<file path="src/rtl/motoro3_pkg.sv">
// Shared motoro3 types and constants: sequencer states, datapath widths, default
// PWM period and last commutation step, plus the pulse-length clamp helper.
package motoro3_pkg;

  localparam int MOTORO3_STEP_W = 4;
  localparam int MOTORO3_LEN_W  = 16;

  localparam logic [MOTORO3_LEN_W-1:0]  MOTORO3_PERIOD_DEF   = 16'd20000;
  localparam logic [MOTORO3_STEP_W-1:0] MOTORO3_STEP_MAX_DEF = 4'd12;

  typedef enum logic [1:0] {
    IDLE = 2'd0,
    LOAD = 2'd1,
    RUN  = 2'd2
  } motoro3_state_e;

  // A calculator result longer than the period would otherwise never let the compare go low.
  function automatic logic [MOTORO3_LEN_W-1:0] motoro3_clamp_len(
    input logic [MOTORO3_LEN_W-1:0] len,
    input logic [MOTORO3_LEN_W-1:0] period
  );
    return (len > period) ? period : len;
  endfunction

endpackage

</file>
<file path="src/rtl/motoro3_pwm_cmp.sv">
// Period counter and compare: counts 0..PERIOD-1 while run is high, flags the last
// count, and registers pwmOut one cycle behind the count it was compared against.
module motoro3_pwm_cmp
  import motoro3_pkg::*;
#(
  parameter logic [MOTORO3_LEN_W-1:0] PERIOD = MOTORO3_PERIOD_DEF
) (
  input  logic                     clk,
  input  logic                     nRst,
  input  logic                     run,
  input  logic [MOTORO3_LEN_W-1:0] len,
  output logic                     per_end,
  output logic                     pwmOut
);

  localparam logic [MOTORO3_LEN_W-1:0] PER_LAST = PERIOD - 16'd1;

  logic [MOTORO3_LEN_W-1:0] per_cnt_q, per_cnt_d;
  logic                     pwm_q, pwm_d;

  assign per_end = run && (per_cnt_q == PER_LAST);
  assign pwmOut  = pwm_q;

  // Outside RUN the counter sits at 0 so the first period after LOAD starts cleanly.
  always_comb begin
    per_cnt_d = per_cnt_q;
    pwm_d     = 1'b0;
    if (!run || per_end) begin
      per_cnt_d = '0;
    end else begin
      per_cnt_d = per_cnt_q + 16'd1;
    end
    if (run) begin
      pwm_d = (per_cnt_q < len);
    end
  end

  always_ff @(posedge clk or negedge nRst) begin
    if (!nRst) begin
      per_cnt_q <= '0;
      pwm_q     <= 1'b0;
    end else begin
      per_cnt_q <= per_cnt_d;
      pwm_q     <= pwm_d;
    end
  end

endmodule

</file>
<file path="src/rtl/motoro3_pwm_drive.sv">
// Step sequencer: presents lcStep, captures the clamped plLen in LOAD, runs repPerStep
// PWM periods per step, then wraps through 1..STEP_MAX; enable is honoured at period ends.
module motoro3_pwm_drive
  import motoro3_pkg::*;
#(
  parameter logic [MOTORO3_LEN_W-1:0]  PERIOD   = MOTORO3_PERIOD_DEF,
  parameter logic [MOTORO3_STEP_W-1:0] STEP_MAX = MOTORO3_STEP_MAX_DEF
) (
  input  logic                      clk,
  input  logic                      nRst,
  input  logic                      enable,
  input  logic [7:0]                repPerStep,
  input  logic [MOTORO3_LEN_W-1:0]  plLen,
  output logic [MOTORO3_STEP_W-1:0] lcStep,
  output logic                      pwmOut,
  output logic                      stepAdv,
  output logic                      busy
);

  motoro3_state_e            state_q, state_d;
  logic [MOTORO3_STEP_W-1:0] lc_step_q, lc_step_d;
  logic [MOTORO3_LEN_W-1:0]  len_q, len_d;
  logic [7:0]                rep_q, rep_d;
  logic [7:0]                rep_cnt_q, rep_cnt_d;
  logic                      step_adv_q, step_adv_d;
  logic                      per_end;

  motoro3_pwm_cmp #(
    .PERIOD (PERIOD)
  ) u_cmp (
    .clk     (clk),
    .nRst    (nRst),
    .run     (state_q == RUN),
    .len     (len_q),
    .per_end (per_end),
    .pwmOut  (pwmOut)
  );

  always_comb begin
    state_d    = state_q;
    lc_step_d  = lc_step_q;
    len_d      = len_q;
    rep_d      = rep_q;
    rep_cnt_d  = rep_cnt_q;
    step_adv_d = 1'b0;
    case (state_q)
      IDLE: begin
        lc_step_d = '0;
        if (enable) begin
          state_d   = LOAD;
          lc_step_d = 4'd1;
        end
      end
      LOAD: begin
        len_d     = motoro3_clamp_len(plLen, PERIOD);
        rep_d     = (repPerStep == 8'd0) ? 8'd0 : repPerStep - 8'd1;
        rep_cnt_d = '0;
        state_d   = RUN;
      end
      RUN: begin
        // Only period ends are decision points, so every started period finishes.
        if (per_end) begin
          if (!enable) begin
            state_d   = IDLE;
            lc_step_d = '0;
            rep_cnt_d = '0;
          end else if (rep_cnt_q < rep_q) begin
            rep_cnt_d = rep_cnt_q + 8'd1;
          end else begin
            rep_cnt_d  = '0;
            lc_step_d  = (lc_step_q == STEP_MAX) ? 4'd1 : lc_step_q + 4'd1;
            step_adv_d = 1'b1;
            state_d    = LOAD;
          end
        end
      end
      default: begin
        state_d   = IDLE;
        lc_step_d = '0;
      end
    endcase
  end

  always_ff @(posedge clk or negedge nRst) begin
    if (!nRst) begin
      state_q    <= IDLE;
      lc_step_q  <= '0;
      len_q      <= '0;
      rep_q      <= '0;
      rep_cnt_q  <= '0;
      step_adv_q <= 1'b0;
    end else begin
      state_q    <= state_d;
      lc_step_q  <= lc_step_d;
      len_q      <= len_d;
      rep_q      <= rep_d;
      rep_cnt_q  <= rep_cnt_d;
      step_adv_q <= step_adv_d;
    end
  end

  assign lcStep  = lc_step_q;
  assign stepAdv = step_adv_q;
  assign busy    = (state_q != IDLE);

endmodule

</file>
<file path="config.mk">
export PLATFORM = asap7
export DESIGN_NAME = motoro3_pwm_drive
export DESIGN_NICKNAME = d
export VERILOG_FILES = /design/src/rtl/motoro3_pkg.sv /design/src/rtl/motoro3_pwm_cmp.sv /design/src/rtl/motoro3_pwm_drive.sv
export SDC_FILE = /design/constraint.sdc
export NUM_CORES = 1
export LEC_CHECK = 0
export BUFFER_PORTS_ARGS = -buffer_cell BUFx2_ASAP7_75t_R
export CAP_MARGIN = 20
export CORE_MARGIN = 1
export CORE_UTILIZATION = 55
export CORNER = WC
export CTS_BUF_LIST = BUFx8_ASAP7_75t_R
export CTS_CLUSTER_DIAMETER = 15
export DETAILED_ROUTE_END_ITERATION = 10
export PLACE_DENSITY = 0.77
export SETUP_SLACK_MARGIN = 50.0
export SLEW_MARGIN = 20
export SYNTH_ARGS = -nofsm -noshare
export SYNTH_HDL_FRONTEND = slang
export SYNTH_SLANG_ARGS = --single-unit
</file>
<file path="constraint.sdc">
# times in ps, capacitances in fF
create_clock -name clk -period 1280 [get_ports clk]
set_input_delay 256 -clock clk [delete_from_list [all_inputs] [get_ports clk]]
set_output_delay 256 -clock clk [all_outputs]
set_load 1 [all_outputs]
</file>
-- Word level (Yosys, flattened, before mapping)
Index checks and enable logic that the tools add are counted.
- register bits: 56
- input port bits: 27
- output and inout bits: 7
- logic and storage cells: 56
- add/subtract/negate cells: 4
- order comparisons: 3
- eq/ne operators: 7
- muxes and demuxes: 23
- bitwise operators: 1
- reduce and logical (&&, ||, !) cells: 10
- operator list (operator ; count):
    2-to-1 mux 16 bit ; 2
    2-to-1 mux 8 bit ; 4
    adder 16 x 1 -> 16 bit (second input constant) ; 1
    == test 16 x 15 -> 1 bit (second input constant) ; 1
    > comparator 16 x 15 -> 1 bit (second input constant) ; 1
    < comparator 16 bit ; 1
    2-to-1 mux 4 bit ; 4
    case mux 8 bit (2 select lines) ; 1
    case mux 4 bit (3 select lines) ; 1
    adder 8 x 1 -> 8 bit (second input constant) ; 1
    zero test 8 bit ; 1
    < comparator 8 bit ; 1
    2-to-1 mux 2 bit ; 4
    subtractor 8 x 1 -> 8 bit (second input constant) ; 1
    2-to-1 mux 1 bit ; 6
    case mux 2 bit (3 select lines) ; 1
    AND reduction 3 bit ; 2
    adder 4 x 1 -> 4 bit (second input constant) ; 1
    == test 4 bit (second input constant) ; 1
    != test 2 bit (second input constant) ; 2
    nonzero test 2 bit ; 2
    != test 3 bit (second input constant) ; 1
    == test 2 x 1 -> 1 bit (second input constant) ; 1
    == test 2 bit (second input constant) ; 1
    other kinds (6) ; 6

-- Logic depth before layout (Yosys ltp)
Gate-level depths: netlist of run 1.
- depth in word-level cells: 6
- gate-level depth with buffers: 9
- gate-level depth less buffers: 7

-- By module
A second synthesis of run 1 with hierarchy kept.
- cell total of the unflattened synthesis: 337
- area total of the unflattened synthesis: 48.027 sq um
- modules (own cells, without submodules) (module ; times used ; cells each ; area an instance (sq um) ; seq. area each (sq um)):
    motoro3_pwm_drive ; 1 ; 214 ; 30.997 ; 14.405
    motoro3_pwm_cmp ; 1 ; 123 ; 17.029 ; 6.444

-- Worst setup path after synthesis of run 1
No wires, ideal clock.
- kind: input to register
- from: input plLen[4]
- to: register len_q[12]
- library setup time: 35.6 ps
- arrival: 561.7 ps
- required time: 1244.4 ps
- setup slack: 682.8 ps
- stages: 6
- buffers on the path: 1
- cells stage by stage: OR4x1 > OR5x1 > OR4x1 > AOI21x1 > BUFx2 > AO22x1
- word-level cells in the longest chain between the ends: 2
- RTL lines (element ; RTL line ; RTL):
    from (decl) ; motoro3_pwm_drive.sv:13 ; input logic [MOTORO3_LEN_W-1:0] plLen,
    > comparator 16 x 15 -> 1 bit ; motoro3_pkg.sv:22 ; return (len > period) ? period : len;
    2-to-1 mux 16 bit ; motoro3_pkg.sv:22 ;
    to (signal assigned) ; motoro3_pwm_drive.sv:95 ; len_q <= len_d;
    to (decl) ; motoro3_pwm_drive.sv:22 ; logic [MOTORO3_LEN_W-1:0] len_q, len_d;
No other way between the ends.
A chain may end at the register's enable or synchronous reset.

-- Worst setup path in the final report of run 1
- from: register u_cmp.per_cnt_q[10]
- to: register lc_step_q[2] (netlist: lcStep[2])
- word-level cells in the longest chain between the ends: 4
- RTL lines (element ; RTL line ; RTL):
    from (decl) ; motoro3_pwm_cmp.sv:18 ; logic [MOTORO3_LEN_W-1:0] per_cnt_q, per_cnt_d;
    from (signal assigned) ; motoro3_pwm_cmp.sv:43 ; per_cnt_q <= per_cnt_d;
    == test 16 x 15 -> 1 bit ; motoro3_pwm_cmp.sv:21 ; assign per_end = run && (per_cnt_q == PER_LAST);
    logical AND 1 bit ; motoro3_pwm_cmp.sv:21 ;
    != test 2 bit (no source line) ; n/a ;
    AND reduction 3 bit (no source line) ; n/a ;
    to (signal assigned) ; motoro3_pwm_drive.sv:94 ; lc_step_q <= lc_step_d;
    to (decl) ; motoro3_pwm_drive.sv:21 ; logic [MOTORO3_STEP_W-1:0] lc_step_q, lc_step_d;
No other way between the ends.

==> results.ini, run 1 <==
[global_routing]
grt_pass1_vias=2808
overflow=0
grt_start_max_net_pins=36
groute.usage.overall=0.0738
grt_pass1_wl_um=1230

[final_layout]
drive_above_1_share=0.266
seq_area_um2=20.8
final_cells=465
antenna_cells=0
fin_util=0.656
multiInputGateArea_um2=22.0
finalNetCount=425
fillCellCount=423
final_cell_mix=55 x DFFASRHQNx1, 55 x TIEHIx1, 46 x INVx1
syn_to_final_growth_pct=15.9
fin_area_um2=53.0

[clock_network]
ctsRootBufferMaster=BUFx8
insertion_delay_ps=71
postCtsSetupBuffers=0
ctsResizeCount=0
cts_made_buffers=5
cts_max_path_buffers=2
ctsHoldBuffers=0
numClockSinks=55
ctsHtreeMaxLevel=2
cts_tree=built
clk_pin_slew_ps=30

[power]
p_per_area_nw_per_um2=2340
swShare=0.328
pwr-share-clk=0.213
p_switching_mw=0.0408
power.leakage_nw=502
combPwrFrac=0.322
sequentialPowerShare=0.465
ir_worst_vdd_v=0.000846
intPower_mw=0.0830

[outcome]
status=complete, no violations

[critical_path]
crit_path_top_delay_cell=DFFASRHQNx1
cp-start-kind=register
cpPeakStageDelay_ps=120
crit_type=reg -> reg
crit_path_frequent_cell=OR5x1
worstPathRequired_ps=1322
crit_family=simple AND/OR/NAND/NOR gates
worstPathBufferInverterCount=0
arrival_ps=665
crit_chain=OR3x1 -> OR5x1 -> OA31x2 -> OR2x2 -> AO21x1 -> OR5x1 -> NAND2x1
crit_fanout=17
cp-end-kind=register

[synth]
synth-compound-area-share=0.212
synth-simple-area-share=0.211
synth_cell_types=32
syn_area_per_cell_um2=0.147
synth_adder_area_share=0.00861
yosysSeqAreaShare=0.456
synth_ff_type=DFFASRHQNx1
synthCells=312
syn_area_um2=45.7
yosysWarnings=1
synth-seq-cells=55
synth_comb_area_leader=compound AO/OA/AOI/OAI gates
synth_xor_area_frac=0.0494
synthArstFlopShare=1.00

[sta]
min_period_ps=623
fin_crit_sh=0.486
fin_skew_ps=5.21
finalSetupViolations=0
max_slew_margin=0.268
grt_setup_unrepaired=no
fmax_mhz=1610
setup_ws_ps=657
setup_tns_ps=0
final_hold_viol_count=0
worstMarginPinSlew_ps=234
final_max_slew_viol_count=0

[routing]
drcViolationCount=0
wirelength_um=733
route.vias.total=3073
wl_per_cell_um=1.58
firstDrtPassIters=2
ant_nets=0
viasPerCell=6.61
drtIter0Drc=66

[place]
post-place-ws_ps=635
place.gp.congestion=0.529
dp_hpwl_um=570
place_inst=457
portBuffers=33
placed_cell_area_um2=51.8

[die]
coreArea_um2=80.8
ios=34
die_x_um=11.1
die_h_um=11.1
start_util=0.566
rows=33
dieArea_um2=124

[run]
maxCapViolCount=0

[min_path]
hp-class=reg -> reg

worst reg2reg max path, stage by stage (launching register included):
cell and delay (ps):
DFFASRHQNx1 120, OR3x1 73, OR5x1 101, OA31x2 79
OR2x2 48, AO21x1 68, OR5x1 87, NAND2x1 20
logic make-up (layout without fill, tap and decap cells):
family          count (synthesis)  count (layout)
compound gates                 78              78
xor+xnor                       14              14
fa+ha+maj                       3               3
buf+inv                        56              89
flops                          55              55
other cells                     1              55
simple gates                  105             105
cell usage after synthesis, types with 2 or more instances:
| cell type | instances | area, um^2 |
|---|---|---|
| AND4x1 | 2 | 0.204 |
| NAND2x1 | 25 | 2.19 |
| AND2x2 | 12 | 1.05 |
| OR3x1 | 19 | 1.66 |
| DFFASRHQNx1 | 55 | 20.8 |
| OA22x2 | 2 | 0.292 |
| AND3x1 | 20 | 1.75 |
| AO222x2 | 2 | 0.350 |
| AOI22x1 | 6 | 0.875 |
| BUFx2 | 8 | 0.583 |
| OR2x2 | 8 | 0.700 |
| XOR2x2 | 5 | 0.802 |
| OA21x2 | 11 | 1.12 |
| MAJx2 | 3 | 0.394 |
| NOR2x1 | 3 | 0.262 |
| AOI21x1 | 5 | 0.583 |
| OA211x2 | 8 | 0.933 |
| NOR3x1 | 2 | 0.321 |
| AO22x1 | 12 | 1.57 |
| AO21x1 | 9 | 0.787 |
| XNOR2x2 | 8 | 1.28 |
| OR4x1 | 8 | 0.816 |
| OAI22x1 | 5 | 0.729 |
| OA31x2 | 3 | 0.656 |
| INVx1 | 46 | 2.01 |
| OR5x1 | 6 | 0.700 |
| OAI21x1 | 14 | 1.63 |
worst paths after layout:
| kind | start | endpoint | slack [ps] | cells past startpoint |
|---|---|---|---|---|
| worst min register to register | len_q[5]$_DFFE_PN0P_ | len_q[5]$_DFFE_PN0P_ | 84 | 1 |
| worst min-delay path | len_q[5]$_DFFE_PN0P_ | len_q[5]$_DFFE_PN0P_ | 84 | 1 |
| min in group asynchronous | nRst | u_cmp.per_cnt_q[11]$_DFF_PN0_ | 202 | 1 |
| max in group asynchronous | nRst | rep_q[0]$_DFFE_PN0P_ | 892 | 2 |
| worst max register to register | u_cmp.per_cnt_q[10]$_DFF_PN0_ | lcStep[2]$_DFFE_PN0P_ | 657 | 7 |
| worst max-delay path | u_cmp.per_cnt_q[10]$_DFF_PN0_ | lcStep[2]$_DFFE_PN0P_ | 657 | 7 |
routing by layer:
layer / wire length (um) / global-route usage
M2: 277 / 0.171
M3: 367 / 0.149
M4: 61 / 0.0199
M5: 26 / 0.0207
M6: 0 / 0
M7: 0 / 0
area by class of cell:
type                    count  area share
inverters                  46      0.0380
well taps                  66      0.0363
tie cells                  55      0.0454
multi-input cells         200       0.415
flip-flops and latches     55       0.393
clock inverters             2     0.00358
clock buffers               6      0.0198
repair buffers             35      0.0481
flip-flops by register name, summed over array words and instances, names as in the netlist:
| signal | flops |
|---|---|
| u_cmp.pwmOut | 1 |
| state_q | 2 |
| rep_q | 8 |
| stepAdv | 1 |
| u_cmp.per_cnt_q | 16 |
| rep_cnt_q | 8 |
| lcStep | 4 |
| len_q | 15 |
per-stage QoR:
stage | hold slack [ps] | total power [mW]
after floorplan | 80.5 | 0.0920
after global placement | 84.3 | 0.0979
after detailed placement | 84.4 | 0.0986
after CTS | 84.0 | 0.125
after global routing | 88.0 | 0.129
final | 83.9 | 0.124
power groups by stage:
stage,Clock (mW),Sequential [mW],Combinational (mW)
2_1_floorplan,0,0.0562,0.0358
3_3_place_gp,0,0.0584,0.0396
3_5_place_dp,0,0.0585,0.0401
4_1_cts,0.0266,0.0577,0.0402
5_1_grt,0.0279,0.0586,0.0422
6_report,0.0265,0.0577,0.0401
Note: power is estimated with default switching activity, not from simulation.
==> run 2: changes to the inputs <==
--- a/config.mk
+++ b/config.mk
@@ -13,7 +13,7 @@
 export CTS_BUF_LIST = BUFx8_ASAP7_75t_R
 export CTS_CLUSTER_DIAMETER = 15
 export DETAILED_ROUTE_END_ITERATION = 10
-export PLACE_DENSITY = 0.77
+export PLACE_DENSITY = 0.79
 export SETUP_SLACK_MARGIN = 50.0
 export SLEW_MARGIN = 20
 export SYNTH_ARGS = -nofsm -noshare
==> constraint.sdc (replaced) <==
# times in ps, capacitances in fF
create_clock -name clk -period 518 [get_ports clk]
set_input_delay 103.6 -clock clk [delete_from_list [all_inputs] [get_ports clk]]
set_output_delay 103.6 -clock clk [all_outputs]
set_load 1 [all_outputs]
==> results.ini, run 2 (synthesized netlist as in run 1, its figures left out) <==
[die]
dieArea_um2=124
rows=33
start_util=0.566
die_x_um=11.1
die_h_um=11.1
coreArea_um2=80.8
ios=34

[final_layout]
largest_reg_flops=16
fillCellCount=425
fin_area_um2=55.7
syn_to_final_growth_pct=21.9
seq_area_um2=20.8
fin_util=0.690
top_register=u_cmp.per_cnt_q
finalNetCount=460
multiInputGateArea_um2=22.0
reg_top3=u_cmp.per_cnt_q (16), len_q (15)
antenna_cells=0
final_cell_mix=66 x BUFx2, 55 x DFFASRHQNx1, 55 x TIEHIx1
final_common_cell=BUFx2
drive_above_1_share=0.325

[place]
dp_hpwl_um=622
portBuffers=33
placed_cell_area_um2=53.8
place.gp.congestion=0.575

[global_routing]
grt_pass1_vias=3051
overflow=0
grt_start_max_net_pins=32
groute.usage.overall=0.0810
grt_pass1_wl_um=1320

[routing]
ant_nets=0
viasPerCell=6.56
wirelength_um=785
drtIter0Drc=86
drcViolationCount=0
wl_per_cell_um=1.57
route.vias.total=3282
firstDrtPassIters=3

[min_path]
hold_start=repPerStep[0]
whs_endpoint=rep_q[0]$_DFFE_PN0P_
hp-class=in -> reg
hold_depth=2

[power]
p_per_area_nw_per_um2=5670
power.leakage_nw=560
ir_worst_vdd_v=0.00196

[clock_network]
insertion_delay_ps=71
cts_made_buffers=5
cts_tree=built
clk_pin_slew_ps=27
ctsRootBufferMaster=BUFx8
cts_max_path_buffers=2
numClockSinks=55
ctsHtreeMaxLevel=2

[outcome]
status=complete, no violations

[critical_path]
worst-r2r-setup-slack_ps=24
worstPathRequired_ps=557
crit_type=reg -> reg
arrival_ps=533
crit_start=u_cmp.per_cnt_q[10]$_DFF_PN0_
reg2reg_from=u_cmp.per_cnt_q[10]$_DFF_PN0_
worstReg2RegEnd=rep_cnt_q[5]$_DFFE_PN0P_
reg2regPathDepth=7
cp-start-kind=register
cp-end-kind=register
crit_fanout=4

[sta]
finalSetupViolations=0
final_max_slew_viol_count=0
final_hold_viol_count=0
fin_skew_ps=4.73
grt_setup_unrepaired=yes
worstMarginPinSlew_ps=167
fin_crit_sh=0.954
fmax_mhz=2020
min_period_ps=494
max_slew_margin=0.479

[run]
maxCapViolCount=0

-- run 2: cell types whose count changed in the layout (fill, tap and decap cells not counted) --
cell / delta
BUFx2: +31
INVx1: +1
BUFx6f: +1
INVx6: -1
BUFx5: +1
AO21x1: -1
BUFx3: +2
AO21x2: +1
INVx3: -1
BUFx8: +1
-- run 2: layout make-up --
class	count	area share
flip-flops and latches	55	0.374
repair buffers	70	0.0942
multi-input cells	200	0.395
tie cells	55	0.0432
inverters	46	0.0361
well taps	66	0.0345
clock buffers	7	0.0220
clock inverters	1	0.000785
-- run 2: power by group --
part           total (mW)  leakage (nW)  switching [mW]  internal (mW)
Clock              0.0658          23.5          0.0295         0.0362
Combinational       0.115           415          0.0514         0.0634
Sequential          0.135           122          0.0200          0.115
Total               0.316           560           0.101          0.214
-- run 2: critical path, cell delays in order, from the launching register on --
cell	delay, ps
DFFASRHQNx1	97
OR3x1	52
OR5x1	90
OA31x2	50
OR3x1	51
OR2x2	47
OR3x1	55
AOI21x1	20
-- run 2: per-layer routing --
metal | routed length [um] | vias up | global-route usage
M1 | - | 1268 | -
M2 | 306 | 1819 | 0.188
M3 | 389 | 172 | 0.165
M4 | 67 | 23 | 0.0235
M5 | 22 | 0 | 0.0197
M6 | 0 | 0 | 0
M7 | 0 | - | 0
-- run 2: through the flow --
step                      power, mW  setup slack [ps]  hold WS (ps)  instances  setup TNS [ps]
after floorplan               0.227             -32.1          75.4        366            -120
after global placement        0.249              20.2          83.4        484               0
after detailed placement      0.252              12.7          85.0        484               0
after CTS                     0.317              23.1          53.4        497               0
after global routing          0.328              19.6          52.6        500               0
final                         0.316              23.9          54.4        500               0
-- run 2: timing repair --
action / 4_1_cts / 5_1_grt
pin swaps: 9 / 7
resized for setup: 3 / 2
endpoints found under the setup margin: 10 / 11
setup buffers: 5 / 3
hold buffers: 0 / 0
-- run 2: how the worst max path moves through the flow --
stage	to	slack [ps]	cells past startpoint
2_1_floorplan	lcStep[2]$_DFFE_PN0P_	-32	8
3_3_place_gp	lcStep[0]$_DFFE_PN0P_	20	8
3_5_place_dp	lcStep[0]$_DFFE_PN0P_	13	8
4_1_cts	rep_cnt_q[6]$_DFFE_PN0P_	23	7
5_1_grt	rep_cnt_q[6]$_DFFE_PN0P_	20	7
6_report	rep_cnt_q[5]$_DFFE_PN0P_	24	7
==> run 3: changes to the inputs <==
--- a/config.mk
+++ b/config.mk
@@ -7,13 +7,14 @@
 export LEC_CHECK = 0
 export BUFFER_PORTS_ARGS = -buffer_cell BUFx2_ASAP7_75t_R
 export CAP_MARGIN = 20
-export CORE_MARGIN = 1
+export CORE_MARGIN = 2
 export CORE_UTILIZATION = 55
 export CORNER = WC
 export CTS_BUF_LIST = BUFx8_ASAP7_75t_R
 export CTS_CLUSTER_DIAMETER = 15
 export DETAILED_ROUTE_END_ITERATION = 10
-export PLACE_DENSITY = 0.79
+export GPL_TIMING_DRIVEN = 0
+export PLACE_DENSITY = 0.77
 export SETUP_SLACK_MARGIN = 50.0
 export SLEW_MARGIN = 20
 export SYNTH_ARGS = -nofsm -noshare
==> constraint.sdc (replaced) <==
# times in ps, capacitances in fF
create_clock -name clk -period 530 [get_ports clk]
set_input_delay 106 -clock clk [delete_from_list [all_inputs] [get_ports clk]]
set_output_delay 106 -clock clk [all_outputs]
set_load 1 [all_outputs]
==> results.ini, run 3 (synthesized netlist as in run 1, its figures left out) <==
[critical_path]
cp-start-kind=register
crit_start=u_cmp.per_cnt_q[3]$_DFF_PN0_
crit_fanout=4
worstPathRequired_ps=570
crit_path_end=u_cmp.per_cnt_q[15]$_DFF_PN0_
worst-r2r-setup-slack_ps=18
arrival_ps=552
crit_type=reg -> reg
cp-end-kind=register
worstReg2RegEnd=u_cmp.per_cnt_q[15]$_DFF_PN0_
reg2regPathDepth=8
reg2reg_from=u_cmp.per_cnt_q[3]$_DFF_PN0_

[clock_network]
ctsHtreeMaxLevel=2
cts_max_path_buffers=2
numClockSinks=55
cts_made_buffers=5
insertion_delay_ps=70
clk_pin_slew_ps=29
cts_tree=built
ctsRootBufferMaster=BUFx8

[final_layout]
finalNetCount=471
top_register=u_cmp.per_cnt_q
drive_above_1_share=0.344
largest_reg_flops=16
reg_top3=u_cmp.per_cnt_q (16), len_q (15)
multiInputGateArea_um2=22.1
final_cell_mix=69 x BUFx2, 55 x DFFASRHQNx1, 55 x TIEHIx1
final_common_cell=BUFx2
syn_to_final_growth_pct=24.7
seq_area_um2=20.8
final_cells=511
antenna_cells=0
fillCellCount=419
fin_area_um2=57.0

[routing]
drcViolationCount=0
drtIter0Drc=122
wl_per_cell_um=1.60
viasPerCell=6.54
firstDrtPassIters=3
wirelength_um=820
route.vias.total=3344
ant_nets=0

[sta]
final_hold_viol_count=0
final_max_slew_viol_count=0
setup_ws_ps=17.5
finalSetupViolations=0
hold_ws_ps=35.8
fmax_mhz=1950
fin_skew_ps=5.36
fin_crit_sh=0.967
max_slew_margin=0.692
worstMarginPinSlew_ps=98.6
min_period_ps=512
grt_setup_unrepaired=yes

[place]
place_inst=467
post-place-ws_ps=-51.0
place.gp.congestion=0.534
portBuffers=33
dp_hpwl_um=620
placed_cell_area_um2=53.0

[min_path]
hp-class=in -> async

[die]
coreArea_um2=80.4
ios=34
start_util=0.569
die_h_um=13.1
die_x_um=13.1
rows=33
dieArea_um2=172

[global_routing]
grt_pass1_wl_um=1360
grt_start_max_net_pins=22
grt_pass1_vias=3038
groute.usage.overall=0.0571
overflow=0

[run]
maxCapViolCount=0

[power]
p_per_area_nw_per_um2=5320
power.leakage_nw=592
ir_worst_vdd_v=0.00197

[outcome]
status=complete, no violations

[run 3: stage by stage]
stage               utilization  power [mW]  setup TNS, ps
global placement          0.653       0.238           -243
CTS                       0.697       0.302              0
global route              0.710       0.315              0
floorplan                     -       0.222          -49.7
finish                    0.710       0.303              0
detailed placement        0.660       0.241           -284
[run 3: worst min-delay path by stage]
stage                         startpoint                            to
CTS                                 nRst  u_cmp.per_cnt_q[8]$_DFF_PN0_
global placement    rep_q[2]$_DFFE_PN0P_          rep_q[2]$_DFFE_PN0P_
detailed placement  len_q[5]$_DFFE_PN0P_          len_q[5]$_DFFE_PN0P_
finish                              nRst  u_cmp.per_cnt_q[8]$_DFF_PN0_
floorplan                           nRst         lcStep[0]$_DFFE_PN0P_
global route                        nRst  u_cmp.per_cnt_q[8]$_DFF_PN0_
[run 3: layer usage]
metal | up-vias | part of all wire | track usage | wire (um)
M1 | 1290 | - | - | -
M2 | 1833 | 0.37 | 0.130 | 303
M3 | 181 | 0.49 | 0.112 | 399
M4 | 40 | 0.10 | 0.0155 | 82
M5 | 0 | 0.043 | 0.0221 | 35
M6 | 0 | 0 | 0 | 0
M7 | - | 0 | 0 | 0
[run 3: worst max-delay path, cell delays in order, from the launching register on]
cell,delay [ps]
DFFASRHQNx1,95
OR5x1,82
BUFx6f,31
OR4x1,58
OR2x2,47
OR3x1,58
OR3x1,57
XNOR2x1,21
AND2x2,32
[run 3: report_power, final]
part | total (mW) | internal, mW | switching (mW)
logic | 0.116 | 0.0646 | 0.0511
registers | 0.131 | 0.112 | 0.0185
clock network | 0.0566 | 0.0267 | 0.0299
total | 0.303 | 0.203 | 0.0996
[run 3: final cells by class]
class / instances / share of cell area
Timing Repair Buffer: 71 / 0.100
Tie cell: 55 / 0.0422
Clock inverter: 3 / 0.00332
Sequential cell: 55 / 0.366
Buffer: 10 / 0.0159
Clock buffer: 5 / 0.0153
Multi-Input combinational cell: 200 / 0.388
Inverter: 46 / 0.0353
Tap cell: 66 / 0.0338
[run 3: what timing repair did]
| action | 4_1_cts | 5_1_grt |
|---|---|---|
| setup endpoints to repair | 15 | 13 |
| hold buffers | 0 | 0 |
| cloned | 0 | 0 |
| gates resized for setup | 1 | 7 |
| pin swaps | 11 | 12 |
| setup buffers | 26 | 10 |
